===== config.mk =====
export PLATFORM = asap7
export DESIGN_NAME = dcache_dm
export DESIGN_NICKNAME = d
export VERILOG_FILES = /design/src/rtl/dcache_dm.sv
export SDC_FILE = /design/constraint.sdc
export NUM_CORES = 2
export LEC_CHECK = 0
export ABC_AREA = 1
export BUFFER_PORTS_ARGS = -buffer_cell BUFx4_ASAP7_75t_R
export CAP_MARGIN = 40
export CORE_MARGIN = 1.2
export CORE_UTILIZATION = 40
export CORNER = TC
export DETAILED_ROUTE_END_ITERATION = 12
export HOLD_SLACK_MARGIN = 6.0
export PLACE_DENSITY_LB_ADDON = 0.12
export SYNTH_ARGS = -nofsm -noshare
export SYNTH_HDL_FRONTEND = slang
export SYNTH_SLANG_ARGS = --single-unit

===== constraint.sdc =====
# times in ps, capacitances in fF
create_clock -name CLK -period 420 [get_ports CLK]
set_input_delay 42 -clock CLK [delete_from_list [all_inputs] [get_ports CLK]]
set_output_delay 42 -clock CLK [all_outputs]
set_load 1 [all_outputs]

===== src/rtl/dcache_dm.sv =====
// rtl/dcache_dm.sv - direct-mapped write-back write-allocate data cache with halt flush
module dcache_dm #(
  parameter int          SETS        = 16,
  parameter logic [31:0] HITCNT_ADDR = 32'h00003100
) (
  input  logic        CLK,
  input  logic        nRST,
  input  logic        halt,
  input  logic        dmemREN,
  input  logic        dmemWEN,
  input  logic [31:0] dmemaddr,
  input  logic [31:0] dmemstore,
  output logic        dhit,
  output logic [31:0] dmemload,
  output logic        flushed,
  output logic        dREN,
  output logic        dWEN,
  output logic [31:0] daddr,
  output logic [31:0] dstore,
  input  logic        dwait,
  input  logic [31:0] dload
);

  localparam int IW = $clog2(SETS);
  localparam int TW = 29 - IW;

  localparam logic [3:0] IDLE = 4'd0;
  localparam logic [3:0] WB0  = 4'd1;
  localparam logic [3:0] WB1  = 4'd2;
  localparam logic [3:0] RD0  = 4'd3;
  localparam logic [3:0] RD1  = 4'd4;
  localparam logic [3:0] FCHK = 4'd5;
  localparam logic [3:0] FWB0 = 4'd6;
  localparam logic [3:0] FWB1 = 4'd7;
  localparam logic [3:0] CNT  = 4'd8;
  localparam logic [3:0] DONE = 4'd9;

  logic [3:0]    state;
  logic [SETS-1:0] valid;
  logic [SETS-1:0] dirty;
  logic [TW-1:0] tags  [SETS];
  logic [31:0]   data0 [SETS];
  logic [31:0]   data1 [SETS];
  logic [28:0]   req_blk;
  logic [IW-1:0] fidx;
  logic [31:0]   hit_cnt;

  logic [TW-1:0] cur_tag;
  logic [IW-1:0] cur_idx;
  logic          cur_off;
  logic [TW-1:0] req_tag;
  logic [IW-1:0] req_idx;
  logic          request;
  logic          hit_way;
  logic          unused_addr_bits;

  assign cur_tag          = dmemaddr[31:3+IW];
  assign cur_idx          = dmemaddr[2+IW:3];
  assign cur_off          = dmemaddr[2];
  assign req_tag          = req_blk[28:IW];
  assign req_idx          = req_blk[IW-1:0];
  assign unused_addr_bits = ^dmemaddr[1:0];

  assign request  = dmemREN | dmemWEN;
  assign hit_way  = valid[cur_idx] && (tags[cur_idx] == cur_tag);
  // Halt wins over a same-cycle request so the flush never races a store.
  assign dhit     = (state == IDLE) && !halt && request && hit_way;
  assign dmemload = cur_off ? data1[cur_idx] : data0[cur_idx];
  assign flushed  = (state == DONE);

  always_comb begin
    dREN   = 1'b0;
    dWEN   = 1'b0;
    daddr  = 32'h0;
    dstore = 32'h0;
    case (state)
      WB0: begin
        dWEN   = 1'b1;
        daddr  = {tags[req_idx], req_idx, 1'b0, 2'b00};
        dstore = data0[req_idx];
      end
      WB1: begin
        dWEN   = 1'b1;
        daddr  = {tags[req_idx], req_idx, 1'b1, 2'b00};
        dstore = data1[req_idx];
      end
      RD0: begin
        dREN  = 1'b1;
        daddr = {req_blk, 1'b0, 2'b00};
      end
      RD1: begin
        dREN  = 1'b1;
        daddr = {req_blk, 1'b1, 2'b00};
      end
      FWB0: begin
        dWEN   = 1'b1;
        daddr  = {tags[fidx], fidx, 1'b0, 2'b00};
        dstore = data0[fidx];
      end
      FWB1: begin
        dWEN   = 1'b1;
        daddr  = {tags[fidx], fidx, 1'b1, 2'b00};
        dstore = data1[fidx];
      end
      CNT: begin
        dWEN   = 1'b1;
        daddr  = HITCNT_ADDR;
        dstore = hit_cnt;
      end
      default: ;
    endcase
  end

  always_ff @(posedge CLK or negedge nRST) begin
    if (!nRST) begin
      state   <= IDLE;
      valid   <= '0;
      dirty   <= '0;
      req_blk <= '0;
      fidx    <= '0;
      hit_cnt <= '0;
      for (int i = 0; i < SETS; i++) begin
        tags[i]  <= '0;
        data0[i] <= '0;
        data1[i] <= '0;
      end
    end else begin
      if (dhit) hit_cnt <= hit_cnt + 32'd1;
      case (state)
        IDLE: begin
          if (halt) begin
            fidx  <= '0;
            state <= FCHK;
          end else if (request && !hit_way) begin
            // The refill address is latched so daddr stays stable while dwait holds.
            req_blk <= dmemaddr[31:3];
            state   <= (valid[cur_idx] && dirty[cur_idx]) ? WB0 : RD0;
          end else if (dhit && dmemWEN) begin
            if (cur_off) data1[cur_idx] <= dmemstore;
            else         data0[cur_idx] <= dmemstore;
            dirty[cur_idx] <= 1'b1;
          end
        end
        WB0: if (!dwait) state <= WB1;
        WB1: if (!dwait) state <= RD0;
        RD0: begin
          if (!dwait) begin
            data0[req_idx] <= dload;
            state          <= RD1;
          end
        end
        RD1: begin
          if (!dwait) begin
            data1[req_idx] <= dload;
            valid[req_idx] <= 1'b1;
            dirty[req_idx] <= 1'b0;
            tags[req_idx]  <= req_tag;
            state          <= IDLE;
          end
        end
        FCHK: begin
          if (dirty[fidx])                state <= FWB0;
          else if (fidx == IW'(SETS - 1)) state <= CNT;
          else                            fidx  <= fidx + IW'(1);
        end
        FWB0: if (!dwait) state <= FWB1;
        FWB1: begin
          if (!dwait) begin
            dirty[fidx] <= 1'b0;
            if (fidx == IW'(SETS - 1)) begin
              state <= CNT;
            end else begin
              fidx  <= fidx + IW'(1);
              state <= FCHK;
            end
          end
        end
        CNT:     if (!dwait) state <= DONE;
        DONE:    state <= DONE;
        default: state <= IDLE;
      endcase
    end
  end

endmodule


==> results.md <==
* Status: finished, violations left
* Failing checks: setup timing
* Antenna-violating nets left at 0
* YS warnings at 1
* Drt via density at 10.1
* Largest cells by area after synthesis: DFFASRHQNx1, AO22x1, NAND3x1, OAI21x1, AO32x1
* DIE AREA at 5150 um^2
* Synth top area share at 30.1%
* Die Ht at 71.7 um
* Pwr dens at 11200 nW/um^2
* Total wire length at 92600 um
* CTS Buf Count at 106
* Final min period at 626 ps
* Hold slack at 29.7 ps
* Highest-count cells in the layout ignoring fill and taps: INVx1, DFFASRHQNx1, TIEHIx1
* CP peak stage delay at 68 ps
* DRT M2 WL at 27700 um
* Layout Cells excl Fill at 18200
* Grt ovf at 0
* Final HPWL DP at 62600 um
* Endpoints failing setup at 1425
* DRT iter0 DRCs at 5957
* Vias in the first global route at 141000
* Synth Instances at 14400
* Worst path cell trace: INVx2, NOR2x2, BUFx6f, BUFx12f, AO22x2, AO221x1, AO22x2, OR3x1, AO21x2, OR3x1, BUFx4f
* Pleak at 1970 nW
* Syn avg cell area at 0.133 um^2
* Top-level port count at 202
* Flop2flop setup slack at -120 ps
* CP required at 378 ps
* Crit path max fanout at 7
* Worst slack at placement at -188 ps
* Worst rel slew slack at 1.42%
* Die width at 71.7 um
* Final Hold Fails at 0
* IO buf count at 197
* Yosys reg bits at 1525
* Min-delay src: dload[31]
* Core ar. at 4790 um^2
* Maximum vdd drop at 0.00714 V
* Global-route total usage across every layer at 20.1%
* Ys async rst share at 100%
* Worst slew pin tran at 315 ps
* # diodes at 0
* Yosys top cell by area: DFFASRHQNx1
* H-Tree Depth at 3
* Pin count of the biggest net entering global routing at 95
* Ys flop type: DFFASRHQNx1
* RSZ-0062 raised after global routing: yes
* CTS Buffer Depth at 4
* Post-synth cell types at 42
* FF-to-FF Start: tags[240]
* DR WL M3 at 42800 um
* Max-Cap Viols at 0
* Worst-path clk slew at 16 ps
* Worst setup slack after layout at -206 ps
* Fin Clk Skew at 18.8 ps
* DR vias at 184000
* Top routing layer in use: M7
* Ratio of cells with drive above 1 in the final layout at 22.8%
* Hold Crit Class: input port to flip-flop
* Critical Path Slowest Stage Cell: DFFASRHQNx1
* Commonest non-fill, non-tap cell in the layout: INVx1
* Worst Path Arrival at 584 ps
* Post-Synthesis Cell Area at 1920 um^2
* # DRC at 0
* Final net count at 17400
* Final setup TNS at -126631 ps
* Max Clock Freq at 1600 MHz
* Pwr Total at 25.2 mW
* Initial core utilization at 40.2%
* Worst R2R End: data1[193]
* Sequential share of the synthesized area at 30.1%
* Global-route wire length before repair at 117000 um
* Clock root buffer: BUFx16f
* Slew Viols, Final at 0
* Clock Latency Late Sink at 138 ps
* CTS tree: done
* Critical path class: flip-flop to output port
* Worst Hold Path EP: data1[63]
* Placed insts at 17500
* Routed wl M4 at 16800 um
* Final Cycle Share at 149%
* Worst r2r path cells at 20
* Startpoint Class: flip-flop
* Detailed Routing Iterations Pass 1 at 7
* Hold-critical path depth at 7
* Wire per inst at 5.10 um
* Area grow syn2layout at 17.4%
* Row count at 256
* GPL Wtd Cong at 0.657
* CP Capture Type: output port
* # clock sinks at 1525
-- per-stage QoR --
step | utilization (%) | cell area, um^2
5_1_grt | 47.2 | 2260
4_1_cts | 46.5 | 2230
3_3_place_gp | 44.5 | 2130
3_5_place_dp | 44.5 | 2130
2_1_floorplan | - | 2000
6_report | 47.2 | 2260
-- final cells by class --
type	count	area (um^2)
Sequential cell	1525	578
Clock buffer	153	53.5
Tie cell	1527	66.8
Timing Repair Buffer	3013	347
Fill cell	25400	2530
Inverter	1692	75.0
Tap cell	770	22.5
Clock inverter	39	3.48
Multi-Input combinational cell	9443	1110
-- worst max path at each step --
| stage | to | slack [ps] | start | cells after the start |
|---|---|---|---|---|
| after floorplan | data1[179] | -32 | dmemaddr[3] | 21 |
| after global placement | data1[334] | -189 | dmemaddr[4] | 20 |
| after detailed placement | data1[334] | -188 | dmemaddr[4] | 20 |
| after CTS | dstore[20] | -210 | req_blk[1] | 12 |
| after global routing | dstore[26] | -207 | req_blk[1] | 13 |
| final | dstore[1] | -206 | fidx[0] | 11 |
-- registers in the layout, summed over array words and instances (netlist names) --
name / flops
valid: 16
req_blk: 29
hit_cnt: 32
tags: 400
data0: 512
dirty: 16
fidx: 4
state: 4
data1: 512
-- where the power goes --
group	leakage, nW	total [mW]	switching, mW	internal, mW
Clock	89.7	4.76	1.89	2.87
Sequential	237	4.46	0.432	4.03
Combinational	1640	16.0	9.77	6.23
-- cell usage after synthesis (2+ instances only) --
library cell  number
NOR2x1           768
AOI22x1           55
BUFx4              2
AOI221x1           2
BUFx6f            82
BUFx2           1451
AOI211x1           9
OA21x2           383
BUFx4f            36
OA22x2             3
AND5x1             2
OAI22x1           25
OR3x1             73
AND4x1            14
OAI21x1         1295
INVx2              2
AO21x1           601
NAND2x2           53
BUFx3             47
OR5x1              5
NOR3x1            28
BUFx5              3
XOR2x2            43
NAND2x1         1318
BUFx12f          134
AND2x2            70
AND3x1            93
AOI21x1          159
DFFASRHQNx1     1525
AO32x1          1049
OR2x2              5
AO22x1          1482
INVx1           1687
AO221x1          758
OR4x1             42
NAND3x1         1103
INVx4              2
NOR2x2             4
-- critical path: cells and delay by family, from the launching register on --
family | cells | cell delay (ps)
compound gates | 4 | 148
simple gates | 3 | 112
buf+inv | 4 | 92
flops | 1 | 68
-- timing repair --
action,4_1_cts,5_1_grt
endpoints found under the setup margin,1395,1415
pin swaps,63,124
hold buffers,329,0
hold endpoints to repair,2505,0
gates resized for setup,276,389
gates cloned,12,59
setup buffers,29,89
-- cells by family (layout without fill, tap and decap cells) --
logic type | after synthesis | in the layout | synth area share (%)
other | 2 | 1527 | 0.00455
DFF | 1525 | 1525 | 30.1
and+or+nand+nor | 3578 | 3578 | 20.8
AOI/OAI and AO/OA | 5821 | 5821 | 36.5
xor gates and xnor gates | 44 | 44 | 0.368
buffers and inverters | 3447 | 4897 | 12.3
-- metal layers --
layer  up-vias  track usage, %
M1       56600               -
M3       20700            39.4
M4        2364            10.1
M7           -           0.292
M6          31           0.222
M2      104000            42.6
M5         162            6.46
Power figures use the tool's default switching activity.
